==> config.mk <==
export PLATFORM = asap7
export DESIGN_NAME = alu_arbiter_flat
export DESIGN_NICKNAME = d
export VERILOG_FILES = /design/src/rtl/alu_pkg.sv /design/src/rtl/alu_arbiter_if.sv /design/src/rtl/alu_arbiter_rr_arb2.sv /design/src/rtl/alu_arbiter.sv /design/src/flat_wrapper.sv
export SDC_FILE = /design/constraint.sdc
export NUM_CORES = 1
export LEC_CHECK = 0
export ABC_CLOCK_PERIOD_IN_PS = 200
export BUFFER_PORTS_ARGS = -buffer_cell BUFx2_ASAP7_75t_R
export CORE_UTILIZATION = 49
export CORNER = BC
export DETAILED_ROUTE_END_ITERATION = 6
export MAX_ROUTING_LAYER = M5
export PLACE_DENSITY = 0.8
export SETUP_SLACK_MARGIN = 30.0
export SKIP_LAST_GASP = 1
export SYNTH_ARGS = -nofsm -noshare
export SYNTH_HDL_FRONTEND = slang
export SYNTH_HIERARCHICAL = 1
export SYNTH_MINIMUM_KEEP_SIZE = 0
export SYNTH_SLANG_ARGS = --single-unit
==> constraint.sdc <==
# times in ps, capacitances in fF
create_clock -name clk -period 200 [get_ports clk]
set_clock_uncertainty 15 [all_clocks]
set_input_delay 10 -clock clk [delete_from_list [all_inputs] [get_ports clk]]
set_output_delay 10 -clock clk [all_outputs]
set_load 3 [all_outputs]
==> src/rtl/alu_pkg.sv <==
// Shared definitions for the two-client ALU arbiter: widths, opcodes, FSM states.
package alu_pkg;

   localparam int W       = 8;
   localparam int NUM_REQ = 2;

   // Opcode encoding understood by the shared ALU.
   typedef enum logic [2:0] {
      ALU_ADD = 3'd0,
      ALU_SUB = 3'd1,
      ALU_AND = 3'd2,
      ALU_OR  = 3'd3,
      ALU_XOR = 3'd4,
      ALU_NOT = 3'd5,
      ALU_SHR = 3'd6,
      ALU_SHL = 3'd7
   } alu_op_e;

   // Sequencer states: accept, let the ALU settle, capture, hand back.
   typedef enum logic [1:0] {
      IDLE = 2'd0,
      EXEC = 2'd1,
      CAPT = 2'd2,
      RESP = 2'd3
   } state_e;

   // One-hot form of a requester index.
   function automatic logic [NUM_REQ-1:0] grant_onehot(input logic g);
      return g ? 2'b10 : 2'b01;
   endfunction

endpackage

==> src/rtl/alu_arbiter_if.sv <==
// Request/response and ALU-side signal bundle of the arbiter.
interface alu_arbiter_if;
   import alu_pkg::*;

   logic [NUM_REQ-1:0]          req_valid;
   logic [NUM_REQ-1:0]          req_ready;
   logic [NUM_REQ-1:0][2:0]     req_op;
   logic [NUM_REQ-1:0][W-1:0]   req_a;
   logic [NUM_REQ-1:0][W-1:0]   req_b;
   logic [NUM_REQ-1:0]          resp_valid;
   logic [NUM_REQ-1:0]          resp_ready;
   logic [W-1:0]                resp_data;
   logic                        resp_cy;
   logic                        resp_zero;
   logic [2:0]                  alu_ctrl;
   logic [W-1:0]                alu_a;
   logic [W-1:0]                alu_b;
   logic [W-1:0]                alu_out;
   logic                        alu_cy;
   logic                        alu_zero;

   // Arbiter side.
   modport slave (
      input  req_valid, req_op, req_a, req_b, resp_ready, alu_out, alu_cy, alu_zero,
      output req_ready, resp_valid, resp_data, resp_cy, resp_zero, alu_ctrl, alu_a, alu_b
   );

   // Clients plus ALU side.
   modport master (
      output req_valid, req_op, req_a, req_b, resp_ready, alu_out, alu_cy, alu_zero,
      input  req_ready, resp_valid, resp_data, resp_cy, resp_zero, alu_ctrl, alu_a, alu_b
   );

endinterface

==> src/rtl/alu_arbiter_rr_arb2.sv <==
// Combinational two-way round-robin picker.
module rr_arb2 (
   input  logic [1:0] valid_i,
   input  logic       last_grant_i,
   output logic       grant_o,
   output logic       grant_valid_o
);

   // A lone requester wins outright; on a tie the one not served last wins.
   always_comb begin
      grant_valid_o = |valid_i;
      if (valid_i == 2'b11) grant_o = ~last_grant_i;
      else                  grant_o = valid_i[1];
   end

endmodule

==> src/rtl/alu_arbiter.sv <==
// Round-robin sequencer sharing one combinational ALU between two clients.
module alu_arbiter
   import alu_pkg::*;
(
   input  logic          clk,
   input  logic          reset,
   alu_arbiter_if.slave  bus
);

   state_e       state_q, state_d;
   logic         gnt_q, gnt_d;
   logic         last_q, last_d;
   logic [2:0]   op_q, op_d;
   logic [W-1:0] a_q, a_d;
   logic [W-1:0] b_q, b_d;
   logic [W-1:0] res_q, res_d;
   logic         cy_q, cy_d;
   logic         zero_q, zero_d;

   logic         pick;
   logic         pick_valid;

   rr_arb2 u_rr_arb2 (
      .valid_i       (bus.req_valid),
      .last_grant_i  (last_q),
      .grant_o       (pick),
      .grant_valid_o (pick_valid)
   );

   // Next-state, handshake outputs and register updates for each FSM state.
   always_comb begin
      // NOTE: every signal written here gets a default first, so no path leaves one unassigned and no latch is inferred.
      state_d        = state_q;
      gnt_d          = gnt_q;
      last_d         = last_q;
      op_d           = op_q;
      a_d            = a_q;
      b_d            = b_q;
      res_d          = res_q;
      cy_d           = cy_q;
      zero_d         = zero_q;
      bus.req_ready  = '0;
      bus.resp_valid = '0;
      case (state_q)
         IDLE: begin
            if (pick_valid) begin
               bus.req_ready = grant_onehot(pick);
               gnt_d         = pick;
               op_d          = bus.req_op[pick];
               a_d           = bus.req_a[pick];
               b_d           = bus.req_b[pick];
               state_d       = EXEC;
            end
         end
         EXEC: state_d = CAPT;
         CAPT: begin
            res_d   = bus.alu_out;
            cy_d    = bus.alu_cy;
            zero_d  = bus.alu_zero;
            state_d = RESP;
         end
         RESP: begin
            bus.resp_valid = grant_onehot(gnt_q);
            if (bus.resp_ready[gnt_q]) begin
               last_d  = gnt_q;
               state_d = IDLE;
            end
         end
         default: state_d = IDLE;
      endcase
   end

   // State, operand and result registers.
   always_ff @(posedge clk or posedge reset) begin
      // NOTE: every register, datapath included, is reset so the ALU and response outputs are defined from the first cycle.
      if (reset) begin
         state_q <= IDLE;
         gnt_q   <= 1'b0;
         last_q  <= 1'b1;
         op_q    <= '0;
         a_q     <= '0;
         b_q     <= '0;
         res_q   <= '0;
         cy_q    <= 1'b0;
         zero_q  <= 1'b0;
      end else begin
         // NOTE: non-blocking assignments keep all registers updating from the same pre-edge values.
         state_q <= state_d;
         gnt_q   <= gnt_d;
         last_q  <= last_d;
         op_q    <= op_d;
         a_q     <= a_d;
         b_q     <= b_d;
         res_q   <= res_d;
         cy_q    <= cy_d;
         zero_q  <= zero_d;
      end
   end

   assign bus.alu_ctrl  = op_q;
   assign bus.alu_a     = a_q;
   assign bus.alu_b     = b_q;
   assign bus.resp_data = res_q;
   assign bus.resp_cy   = cy_q;
   assign bus.resp_zero = zero_q;

endmodule

==> src/flat_wrapper.sv <==
// flat-port wrapper written by rule: the top's interface ports become plain ports
module alu_arbiter_flat import alu_pkg::*;
  (clk, reset, bus_req_valid, bus_req_op, bus_req_a, bus_req_b, bus_resp_ready, bus_alu_out, bus_alu_cy, bus_alu_zero, bus_req_ready, bus_resp_valid, bus_resp_data, bus_resp_cy, bus_resp_zero, bus_alu_ctrl, bus_alu_a, bus_alu_b);
  alu_arbiter_if bus_i ();
  input  logic clk;
  input  logic reset;
  input wire logic [$bits(bus_i.req_valid)-1:0] bus_req_valid;
  input wire logic [$bits(bus_i.req_op)-1:0] bus_req_op;
  input wire logic [$bits(bus_i.req_a)-1:0] bus_req_a;
  input wire logic [$bits(bus_i.req_b)-1:0] bus_req_b;
  input wire logic [$bits(bus_i.resp_ready)-1:0] bus_resp_ready;
  input wire logic [$bits(bus_i.alu_out)-1:0] bus_alu_out;
  input wire logic [$bits(bus_i.alu_cy)-1:0] bus_alu_cy;
  input wire logic [$bits(bus_i.alu_zero)-1:0] bus_alu_zero;
  output wire logic [$bits(bus_i.req_ready)-1:0] bus_req_ready;
  output wire logic [$bits(bus_i.resp_valid)-1:0] bus_resp_valid;
  output wire logic [$bits(bus_i.resp_data)-1:0] bus_resp_data;
  output wire logic [$bits(bus_i.resp_cy)-1:0] bus_resp_cy;
  output wire logic [$bits(bus_i.resp_zero)-1:0] bus_resp_zero;
  output wire logic [$bits(bus_i.alu_ctrl)-1:0] bus_alu_ctrl;
  output wire logic [$bits(bus_i.alu_a)-1:0] bus_alu_a;
  output wire logic [$bits(bus_i.alu_b)-1:0] bus_alu_b;
  assign bus_i.req_valid = bus_req_valid;
  assign bus_i.req_op = bus_req_op;
  assign bus_i.req_a = bus_req_a;
  assign bus_i.req_b = bus_req_b;
  assign bus_i.resp_ready = bus_resp_ready;
  assign bus_i.alu_out = bus_alu_out;
  assign bus_i.alu_cy = bus_alu_cy;
  assign bus_i.alu_zero = bus_alu_zero;
  assign bus_req_ready = bus_i.req_ready;
  assign bus_resp_valid = bus_i.resp_valid;
  assign bus_resp_data = bus_i.resp_data;
  assign bus_resp_cy = bus_i.resp_cy;
  assign bus_resp_zero = bus_i.resp_zero;
  assign bus_alu_ctrl = bus_i.alu_ctrl;
  assign bus_alu_a = bus_i.alu_a;
  assign bus_alu_b = bus_i.alu_b;
  alu_arbiter u_core (.clk(clk), .reset(reset), .bus(bus_i));
endmodule
# Yosys cells after proc, flatten, opt, wreduce, memory -nomap -nowiden
# Index checks and enable logic that the tools add are counted.
[op_classes]
addsub = 0
mul = 0
n_div = 0
magnitude_cmp = 2
n_eq_ne = 6
n_shift = 0
mux = 17
bitwise_logic = 1
n_reduce_logical = 5
[op_table]
columns = ["cell", "count"]
rows = [
  ["8-bit 2-to-1 mux", 4],
  ["2-bit 2-to-1 mux", 7],
  ["2-bit case mux with 4 select lines", 1],
  ["2-bit == test, second input constant", 3],
  ["3-bit 2-to-1 mux", 2],
  ["2-bit AND reduction", 3],
  ["1-bit by 2-bit < comparator with 1-bit output, second input constant", 2],
  ["2-bit by 1-bit != test with 1-bit output, second input constant", 2],
  ["1-bit 2-to-1 mux", 3],
  ["2-bit by 1-bit == test with 1-bit output, second input constant", 1],
  ["2-bit logical NOT", 1],
  ["2-bit OR reduction", 1],
  ["1-bit NOT", 1],
]
[totals]
reg_bits = 33
latchBits = 0
mem_bits_rw = 0
mem_bits_ro = 0
inputBits = 54
wordCells = 40
memories = 0

# Logic depth before layout (Yosys ltp)
# Gate-level depths: netlist of the first run.
[logic_depth]
depth_word = 5
mapped_depth = 6

# Cells and area by module
# The synthesis of the first run kept the hierarchy.
[by_module_without_submodules]
columns = ["module", "n_inst", "cells_each", "area_per_inst_um2"]
rows = [
  ["alu_arbiter", 1, 195, 25.850],
  ["rr_arb2", 1, 3, 0.262],
]

# Worst setup path after synthesis of the first run
# OpenSTA, ideal clock, no wires.
[synth_timing]
path_kind = "flip-flop to flip-flop"
from = "reg u_core.last_q"
to = "reg u_core.a_q[2] (netlist: u_core/bus.alu_a[2])"
setup_ps = 15.2
t_arrival_ps = 139.5
required_ps = 169.8
path_slack_ps = 30.3
stages_incl_launch_ff = 7
n_path_buf = 1
synth_period_minus_slack_ps = 169.7
cell_sequence = "DFFASRHQNx1 > INVx1 > AOI21x1 > BUFx2 > NAND2x1 > OA211x2 > AOI21x1"
[synth_via]
elab_chain_cells = 4
[synth_lines]
columns = ["item", "line", "text"]
rows = [
  ["from (decl)", "alu_arbiter.sv:12", "logic last_q, last_d;"],
  ["from (signal assigned)", "alu_arbiter.sv:90", "last_q <= last_d;"],
  ["1-bit NOT", "alu_arbiter_rr_arb2.sv:12", "if (valid_i == 2'b11) grant_o = ~last_grant_i;"],
  ["1-bit 2-to-1 mux", "alu_arbiter_rr_arb2.sv:12", ""],
  ["named net u_core.pick", "alu_arbiter.sv:20", "logic pick;"],
  ["8-bit 2-to-1 mux (implied by the code) (2 in a row)", "alu_arbiter.sv:50", "a_d = bus.req_a[pick];"],
  ["to (signal assigned)", "alu_arbiter.sv:81", "a_q <= '0;"],
  ["to (signal assigned)", "alu_arbiter.sv:92", "a_q <= a_d;"],
  ["to (decl)", "alu_arbiter.sv:14", "logic [W-1:0] a_q, a_d;"],
]
# The timed path passes the listed nets, and every way through them passes these cells. The select of a mux whose other input is x is not followed.
# A chain may end at the register's enable or synchronous reset.

# Final worst setup path of the first run
[layout_timing]
from = "reg u_core.state_q[0]"
to = "out bus_resp_valid[1]"
[layout_via]
elab_chain_cells = 2
[layout_lines]
columns = ["item", "line", "text"]
rows = [
  ["from (decl)", "alu_arbiter.sv:10", "state_e state_q, state_d;"],
  ["from (signal assigned)", "alu_arbiter.sv:88", "state_q <= state_d;"],
  ["2-bit == test", "alu_arbiter.sv:44", "case (state_q)"],
  ["2-bit 2-to-1 mux", "alu_arbiter.sv:44", ""],
  ["to (decl)", "flat_wrapper.sv:16", "output wire logic [$bits(bus_i.resp_valid)-1:0] bus_resp_valid;"],
]
# No other way between the ends.

==> flow_summary.json, run 1 <==
{
  "vias": 3048,
  "synth_top_flop_cell": "DFFASRHQNx1",
  "antennaDiodeCount": 0,
  "setup_viol": 0,
  "wl_m4_um": 145,
  "grt_use_total_pct": 15.63,
  "crit_path_max_fanout": 7,
  "fmax_ghz": 5.348,
  "yosys-top-cells-area": "DFFASRHQNx1 (48%), AOI21x1 (9.4%), OA211x2 (8.9%)",
  "synth_top_cell_by_area": "DFFASRHQNx1",
  "numCtsBuffers": 5,
  "yosys_warnings": 34,
  "fill_cells": 163,
  "r2r-start": "u_core/last_q$_DFFE_PP1P_",
  "wl_per_cell_um": 2.049,
  "cts_tree": "done",
  "slew_headroom_pct": 64.94,
  "yosys_register_bits": 33,
  "end_kind": "output port",
  "areaGrowthSynthToFinish_pct": 76.88,
  "hold_viol": 0,
  "clockBufferDepth": 2,
  "die_area_um2": 86.49,
  "dp_hpwl_um": 438.9,
  "seq_area_frac_synth_pct": 47.91,
  "status": "finished, final reports clean",
  "core_um2": 50.80,
  "start_util_pct": 51.41,
  "start_kind": "flip-flop",
  "arrival_ps": 162,
  "clock_latency_ps": 38,
  "via_per_inst": 6.183,
  "ff2ff_path_depth": 7,
  "drt_iter0_markers": 33,
  "r2r_slack_ps": 18,
  "placed_cells": 364,
  "clk_pin_slew_ps": 24,
  "drv_cap": 0,
  "cp_slowest_stage_delay_ps": 56,
  "yosysMostFrequentCell": "INVx1",
  "num_io_pins": 87,
  "seq_area_um2": 12.51,
  "critPathSlowestCell": "DFFASRHQNx1",
  "ir_drop_v": 0.008042,
  "drc": 0,
  "synth_top_area_share_pct": 47.91,
  "path_class": "reg -> out",
  "cp_num_buf_inv": 2,
  "worstMarginPinSlew_ps": 112.2,
  "overflow": 0,
  "wl_m2_um": 271,
  "drt_pass1_iterations": 4,
  "grt_pass1_vias": 2783,
  "netlist_instances": 198,
  "finalCriticalPeriod_ps": 187.0,
  "p_leak_nw": 25.33,
  "synthArstFlopShare_pct": 100.0,
  "gp_congestion": 0.5485,
  "row_count": 26,
  "instances_no_fill": 493,
  "detail-route-antenna-nets": 0,
  "grt_first_pass_wirelength_mm": 1.301,
  "htree_levels": 2,
  "multi_input_area_um2": 10.96,
  "drive_above_1_share_pct": 62.36,
  "rsz0062_at_grt": "yes",
  "numClockSinks": 33,
  "period_share_pct": 93.49,
  "die_w_um": 9.300,
  "finalNetCount": 495,
  "design_area_um2": 46.19,
  "reg2reg_to": "u_core/bus.alu_a[2]$_DFFE_PP0P_",
  "m3_length_um": 528,
  "path_cells": "BUFx6f > OR2x2 > NOR2x1 > BUFx3",
  "ys_types": 18,
  "required_ps": 175,
  "grt_max_degree": 25,
  "root_buffer": "BUFx2",
  "cp_top_family": "flip-flops",
  "totalWireLength_mm": 1.010,
  "die_h_um": 9.300,
  "p_per_area_nw_per_um2": 34730,
  "syn_area_um2": 26.11,
  "hold_class": "in -> async",
  "tns_ps": 0,
  "port_buffers": 86,
  "placed_cell_area_um2": 34.98,
  "synth.avg_cell_area_um2": 0.1319,
  "finalMaxSlewViolations": 0,
  "synth_common_cells": "INVx1 (53), DFFASRHQNx1 (33), NAND2x1 (22), AOI21x1 (21), OA211x2 (20)"
}
[cell families (layout without fill, tap and decap cells)]
kind of cell           Yosys count  in the layout  synth area share (%)
other                            1             33                0.1675
AO/OA/AOI/OAI                   56             56                 24.06
AND/OR/NAND/NOR                 42             43                 14.41
flip-flops                      33             33                 47.91
buffers and inverters           66            276                 13.46
[worst register-to-register path: stages, from the launching register on]
cell and delay [ps]:
DFFASRHQNx1 49, INVx2 10, AOI21x1 15, BUFx3 18
BUFx6f 17, NAND2x1 8, OA211x2 27, AOI21x1 12
[state kept, by name, summed over array words and instances, names as in the netlist, 2 cells and up]
name	flops
u_core/bus.alu_a	8
u_core/bus.alu_b	8
u_core/bus.resp_data	8
u_core/bus.alu_ctrl	3
u_core/state_q	2
[final cells by class]
type | count | area share (%)
clock buffer | 7 | 1.326
inverter | 54 | 5.177
multi-input combinational | 99 | 23.74
sequential | 33 | 27.08
tap | 52 | 3.283
tie | 33 | 3.125
timing repair buffer | 215 | 36.27
[cell usage in the layout (no fill, tap or decap)]
cell type    count
AO21x1           2
AND2x2           3
NOR2x1           3
OR3x1           10
AND3x2           1
INVx2            2
BUFx8            1
BUFx3           21
NAND3x2          1
BUFx4            1
AND3x4           1
BUFx6f           7
BUFx2          190
OA21x2          13
NAND2x1         12
BUFx4f           1
INVx1           52
BUFx12f          1
NAND2x2         10
TIEHIx1         33
DFFASRHQNx1     33
OA211x2         20
OR2x2            2
AOI21x1         21
[report_power, final]
group | leakage [nW] | total [mW] | internal (mW) | switching [mW]
logic | 20.9 | 0.911 | 0.448 | 0.463
registers | 4.04 | 0.547 | 0.447 | 0.100
clock network | 0.413 | 0.146 | 0.0625 | 0.0837
[how the worst max path moves through the flow]
stage | from | endpoint | slack (ps) | cells after the start
detailed placement | u_core/last_q$_DFFE_PP1P_ | u_core/bus.alu_b[3]$_DFFE_PP0P_ | 29 | 6
floorplan | u_core/last_q$_DFFE_PP1P_ | u_core/bus.alu_a[2]$_DFFE_PP0P_ | 30 | 6
global placement | u_core/last_q$_DFFE_PP1P_ | u_core/bus.alu_b[2]$_DFFE_PP0P_ | 32 | 6
CTS | u_core/state_q[0]$_DFFE_PP0P_ | bus_resp_valid[1] | 18 | 4
global route | u_core/last_q$_DFFE_PP1P_ | bus_req_ready[1] | 9 | 5
finish | u_core/state_q[0]$_DFFE_PP0P_ | bus_resp_valid[1] | 13 | 4
[repair_timing]
item | CTS | global route
endpoints found under the hold margin | 47 | 0
gates cloned | 1 | 3
hold buffers | 102 | 0
pin swaps | 16 | 13
setup buffers | 6 | 10
gates resized for setup | 16 | 11
endpoints found under the setup margin | 22 | 23
[routing by layer]
layer | share of wire (%) | global-route usage (%) | up-vias
M4 | 14 | 3.938 | 71
M3 | 52 | 26.64 | 364
M7 | 0 | - | -
M2 | 27 | 21.72 | 1546
M5 | 6.4 | 6.070 | 0
M1 | - | - | 1067
M6 | 0 | - | 0
[through the flow]
step / power [mW] / util (%) / setup slack (ps) / hold slack, ps
4_1_cts: 1.496 / 87.86 / 18.30 / 2.969
2_1_floorplan: 1.067 / - / 30.26 / 10.62
3_3_place_gp: 1.252 / 68.86 / 31.63 / 22.60
6_report: 1.604 / 90.93 / 13.01 / 2.400
3_5_place_dp: 1.260 / 68.86 / 28.51 / 22.69
5_1_grt: 1.638 / 90.93 / 9.052 / 3.087
Note: power is estimated with default switching activity, not from simulation.
==> inputs of run 2 (changes only) <==
--- a/config.mk
+++ b/config.mk
@@ -7,11 +7,10 @@
 export LEC_CHECK = 0
 export ABC_CLOCK_PERIOD_IN_PS = 200
 export BUFFER_PORTS_ARGS = -buffer_cell BUFx2_ASAP7_75t_R
-export CORE_UTILIZATION = 49
+export CORE_UTILIZATION = 39
 export CORNER = BC
 export DETAILED_ROUTE_END_ITERATION = 6
-export MAX_ROUTING_LAYER = M5
-export PLACE_DENSITY = 0.8
+export PLACE_DENSITY = 0.67
 export SETUP_SLACK_MARGIN = 30.0
 export SKIP_LAST_GASP = 1
 export SYNTH_ARGS = -nofsm -noshare
==> run 2 against run 1 <==
  * Critical path depth is 3 higher
  * Setup slack better by 4.4 ps
  * Flip-flop and latch count stayed put
  * Power down 1.6%
  * Worst hold slack better by 0.49 ps
  * Final cell count is 2.0% higher
  * Via count is 11% lower
  * Clock power grew 3%
  * Largest cell class unchanged
  * Highest routed layer unchanged
==> flow_summary.json, run 2 (same netlist as run 1, synthesis figures left out) <==
{
  "via_per_inst": 5.398,
  "setup_ws_ps": 17.45,
  "clockBufferDepth": 2,
  "totalWireLength_um": 764,
  "setup_viol": 0,
  "ir_drop_v": 0.007165,
  "whs_ps": 2.891,
  "worstMarginPinSlew_ps": 51.34,
  "final_common_cell": "BUFx2",
  "start_util_pct": 39.54,
  "drv_cap": 0,
  "root_buffer": "BUFx2",
  "clock_latency_ps": 37,
  "p_int_mw": 0.9668,
  "wl_per_cell_um": 1.519,
  "top_layer": "M5",
  "period_share_pct": 91.27,
  "required_ps": 209,
  "wl_m2_um": 234,
  "rsz0062_at_grt": "yes",
  "core_um2": 66.05,
  "cts_tree": "done",
  "layout_common_cells": "BUFx2 (193), INVx1 (53), DFFASRHQNx1 (33), TIEHIx1 (33), AOI21x1 (21)",
  "drc": 0,
  "row_count": 30,
  "antennaDiodeCount": 0,
  "hold_class": "in -> reg",
  "path_class": "reg -> reg",
  "pwr-share-clk_pct": 9.5,
  "arrival_ps": 191,
  "finalNetCount": 496,
  "instances_no_fill": 503,
  "grt_max_degree": 21,
  "p_sw_share_pct": 38.75,
  "die_h_um": 10.18,
  "tns_ps": 0,
  "status": "finished, final reports clean",
  "end_kind": "flip-flop",
  "design_area_um2": 46.60,
  "clk_pin_slew_ps": 24,
  "port_buffers": 86,
  "total_power_mw": 1.578,
  "grt_pass1_vias": 2778,
  "dp_hpwl_um": 432.2,
  "m3_length_um": 410,
  "pre_cts_ws_ps": 26.54,
  "pwr-share-seq_pct": 34.0,
  "p_leak_nw": 25.21,
  "post-route-util_pct": 70.55,
  "die_area_um2": 103.7,
  "drt_pass1_iterations": 4,
  "overflow": 0,
  "vias": 2715,
  "drt_iter0_markers": 30,
  "grt_use_total_pct": 9.409,
  "finalMaxSlewViolations": 0,
  "placed_cell_area_um2": 35.06,
  "crit_path_max_fanout": 5,
  "numCtsBuffers": 5,
  "finalCriticalPeriod_ps": 182.5,
  "htree_levels": 2,
  "grt_first_pass_wirelength_mm": 1.204,
  "wl_m4_um": 64,
  "numClockSinks": 33,
  "fmax_ghz": 5.478,
  "p_sw_mw": 0.6116,
  "areaGrowthSynthToFinish_pct": 78.45,
  "slew_headroom_pct": 83.96,
  "gp_congestion": 0.5299,
  "num_io_pins": 87,
  "die_w_um": 10.18,
  "start_kind": "flip-flop",
  "hold_viol": 0,
  "placed_cells": 371,
  "p_comb_share_pct": 56.4,
  "drive_above_1_share_pct": 60.95,
  "detail-route-antenna-nets": 0,
  "p_per_area_nw_per_um2": 33870
}
[run 2: cell types whose count changed in the layout (fill, tap and decap cells not counted), sizes merged]
cell,before,now
INV,54,55
BUF,222,223
[run 2: layout make-up]
class | count | area (µm²)
Clock buffer | 7 | 0.6124
Clock inverter | 1 | 0.07290
Fill cell | 342 | 19.45
Inverter | 54 | 2.377
Multi-Input combinational cell | 99 | 10.73
Sequential cell | 33 | 12.51
Tap cell | 60 | 1.750
Tie cell | 33 | 1.443
Timing Repair Buffer | 216 | 17.10
[run 2: worst paths after layout]
check                                           startpoint                              end  slack, ps  depth (start not counted)
max                              u_core/last_q$_DFFE_PP1P_  u_core/bus.alu_b[3]$_DFFE_PP0P_         17                          7
min                                      bus_resp_ready[1]    u_core/state_q[0]$_DFFE_PP0P_          3                          5
max reg2reg                      u_core/last_q$_DFFE_PP1P_  u_core/bus.alu_b[3]$_DFFE_PP0P_         17                          7
min reg2reg                u_core/bus.alu_a[4]$_DFFE_PP0P_  u_core/bus.alu_a[4]$_DFFE_PP0P_         25                          1
max in group asynchronous                            reset  u_core/bus.alu_b[2]$_DFFE_PP0P_        137                          6
min in group asynchronous                            reset  u_core/bus.alu_b[4]$_DFFE_PP0P_          9                          6
[run 2: routing by layer]
layer / vias up / GRT usage, %
M7: - / 0
M6: 0 / 0
M5: 0 / 4.408
M4: 58 / 3.226
M3: 182 / 21.21
M2: 1405 / 16.88
M1: 1070 / -
[run 2: worst max-delay path, cell delays in order, from the launching register on]
cell and delay [ps]:
DFFASRHQNx1 46, INVx1 11, AOI21x1 13, BUFx3 21
BUFx6f 17, NAND2x1 6, OA211x2 28, AOI21x1 9
[run 2: power groups by stage]
stage          Sequential [mW]  Combinational [mW]  Clock, mW
6_report                 0.537               0.890      0.151
3_5_place_dp             0.542               0.713          0
5_1_grt                  0.545               0.930      0.157
3_3_place_gp             0.542               0.707          0
4_1_cts                  0.535               0.845      0.152
2_1_floorplan            0.524               0.543          0
[run 2: what timing repair did]
action / CTS / global route
gates cloned: 6 / 1
pin swaps: 15 / 5
resized for setup: 29 / 11
setup buffers: 9 / 3
hold buffers: 101 / 4
endpoints found under the setup margin: 23 / 25
endpoints found under the hold margin: 63 / 2
==> inputs of run 3 (changes only) <==
--- a/config.mk
+++ b/config.mk
@@ -5,7 +5,7 @@
 export SDC_FILE = /design/constraint.sdc
 export NUM_CORES = 1
 export LEC_CHECK = 0
-export ABC_CLOCK_PERIOD_IN_PS = 200
+export ABC_CLOCK_PERIOD_IN_PS = 217
 export BUFFER_PORTS_ARGS = -buffer_cell BUFx2_ASAP7_75t_R
 export CORE_UTILIZATION = 39
 export CORNER = BC
==> constraint.sdc (replaced) <==
# times in ps, capacitances in fF
create_clock -name clk -period 217 [get_ports clk]
set_clock_uncertainty 15 [all_clocks]
set_input_delay 10.85 -clock clk [delete_from_list [all_inputs] [get_ports clk]]
set_output_delay 10.85 -clock clk [all_outputs]
set_load 3 [all_outputs]
==> run 3 against run 2 <==
  * First-iteration DRC count rose by 20%
  * Combinational power fell by 14%
  * Sequential power shrank 8.4%
  * Final cell count is 2.2% lower
  * Flip-flop and latch count is the same
  * Wire length fell by 6.4%
  * Worst hold slack lost 2.4 ps
  * Clock-buffer cell count is the same
  * Die area unchanged
  * Via count fell by 3.2%
  * Clock power decreased by 9%
==> flow_summary.json, run 3 (same netlist as run 1, synthesis figures left out) <==
{
  "status": "finished, final reports clean",
  "row_count": 30,
  "grt_max_degree": 21,
  "totalWireLength_um": 715,
  "htree_levels": 2,
  "cp_slowest_stage_delay_ps": 46,
  "clockBufferDepth": 2,
  "period_share_pct": 84.55,
  "hold_class": "in -> async",
  "placed_cell_area_um2": 35.04,
  "numClockSinks": 33,
  "finalMaxSlewViolations": 0,
  "start_kind": "flip-flop",
  "setup_viol": 0,
  "drt_iter0_markers": 36,
  "grt_use_total_pct": 9.027,
  "antennaDiodeCount": 0,
  "core_um2": 66.05,
  "wl_m2_um": 208,
  "p_per_area_nw_per_um2": 31130,
  "critPathSlowestCell": "DFFASRHQNx1",
  "p_leak_nw": 23.46,
  "m3_length_um": 386,
  "finalCriticalPeriod_ps": 183.5,
  "detail-route-antenna-nets": 0,
  "areaGrowthSynthToFinish_pct": 71.19,
  "arrival_ps": 158,
  "final_common_cell": "BUFx2",
  "num_io_pins": 87,
  "cts_tree": "done",
  "tns_ps": 0,
  "dp_hpwl_um": 425.9,
  "die_area_um2": 103.7,
  "fill_cells": 354,
  "start_util_pct": 39.54,
  "die_h_um": 10.18,
  "grt_first_pass_wirelength_mm": 1.165,
  "fmax_ghz": 5.450,
  "die_w_um": 10.18,
  "worstMarginPinSlew_ps": 107.5,
  "port_buffers": 86,
  "cp_num_buf_inv": 3,
  "cp_top_family": "buffers and inverters",
  "multi_input_area_um2": 10.34,
  "drt_pass1_iterations": 4,
  "grt_pass1_vias": 2753,
  "wl_m4_um": 65,
  "drive_above_1_share_pct": 59.26,
  "gp_congestion": 0.5324,
  "design_area_um2": 44.70,
  "path_class": "reg -> out",
  "seq_area_um2": 12.51,
  "setup_ws_ps": 33.53,
  "drc": 0,
  "finalNetCount": 485,
  "pre_cts_ws_ps": 42.74,
  "overflow": 0,
  "vias": 2628,
  "slew_headroom_pct": 66.41,
  "layout_common_cells": "BUFx2 (194), INVx1 (53), DFFASRHQNx1 (33), TIEHIx1 (33), NAND2x1 (22)",
  "numCtsBuffers": 5,
  "rsz0062_at_grt": "yes",
  "hold_viol": 0,
  "end_kind": "output port",
  "crit_path_max_fanout": 4,
  "ir_drop_v": 0.006279,
  "drv_cap": 0,
  "via_per_inst": 5.341,
  "clock_latency_ps": 37,
  "path_cells": "INVx1 > AOI21x1 > BUFx10 > AND2x2 > BUFx2",
  "wl_per_cell_um": 1.453,
  "clk_pin_slew_ps": 24,
  "required_ps": 191,
  "root_buffer": "BUFx2"
}
run 3: cell types whose count changed in the layout (fill, tap and decap cells not counted), sizes merged:
cell,before,now
BUF,223,213
AND3,2,1
run 3: worst paths after layout:
check                                                start  cells after the start  slack (ps)                               to
setup / recovery                 u_core/last_q$_DFFE_PP1P_                      5          34                 bus_req_ready[1]
hold / removal                                       reset                      4         0.5  u_core/bus.alu_a[5]$_DFFE_PP0P_
setup reg to reg                 u_core/last_q$_DFFE_PP1P_                      7          36  u_core/bus.alu_a[3]$_DFFE_PP0P_
hold reg to reg            u_core/bus.alu_b[4]$_DFFE_PP0P_                      1          25  u_core/bus.alu_b[4]$_DFFE_PP0P_
max in group asynchronous                            reset                      5         122  u_core/bus.alu_b[2]$_DFFE_PP0P_
min in group clk                         bus_resp_ready[1]                      5           4    u_core/state_q[0]$_DFFE_PP0P_
run 3: per-stage QoR:
stage                     std cells  hold slack [ps]  utilization [%]  power [mW]
final                           492           0.5042            67.68       1.392
after global routing            492            1.061            67.68       1.437
after CTS                       488           -17.14            66.89       1.370
after detailed placement        370            22.09            53.05       1.156
after global placement          370            22.23            53.05       1.151
after floorplan                 230            11.47                -      0.9838
run 3: layout make-up:
class	instances	share of cell area, %
repair buffers	206	34.90
flip-flops and latches	33	27.98
multi-input cells	98	23.12
inverters	54	5.316
well taps	60	3.914
tie cells	33	3.229
clock buffers	7	1.370
clock inverters	1	0.1631
run 3: worst register-to-register path: stages, from the launching register on:
cell         delay, ps
DFFASRHQNx1         45
INVx1               11
AOI21x1             14
BUFx10              19
BUFx4f              17
NAND2x1             10
OA211x2             28
AOI21x1             10
run 3: layer usage:
metal	vias to the layer above	GRT usage, %	part of all wire [%]
M7	-	0	0
M6	0	0	0
M5	0	4.282	7.6
M4	58	3.427	9.1
M3	157	20.99	54
M2	1367	15.07	29
M1	1046	-	-
run 3: power by group:
group,internal (mW),switching (mW),total [mW]
sequential,0.412,0.0805,0.492
clock,0.0600,0.0783,0.138
combinational,0.374,0.388,0.761
run 3: timing repair:
item                                    in CTS  in global routing
endpoints found under the setup margin       2                 18
gates cloned                                 2                  0
pin swaps                                    1                  3
setup buffers                                6                  2
endpoints found under the hold margin       48                  1
gates resized for setup                      3                  8
hold buffers                               102                  2
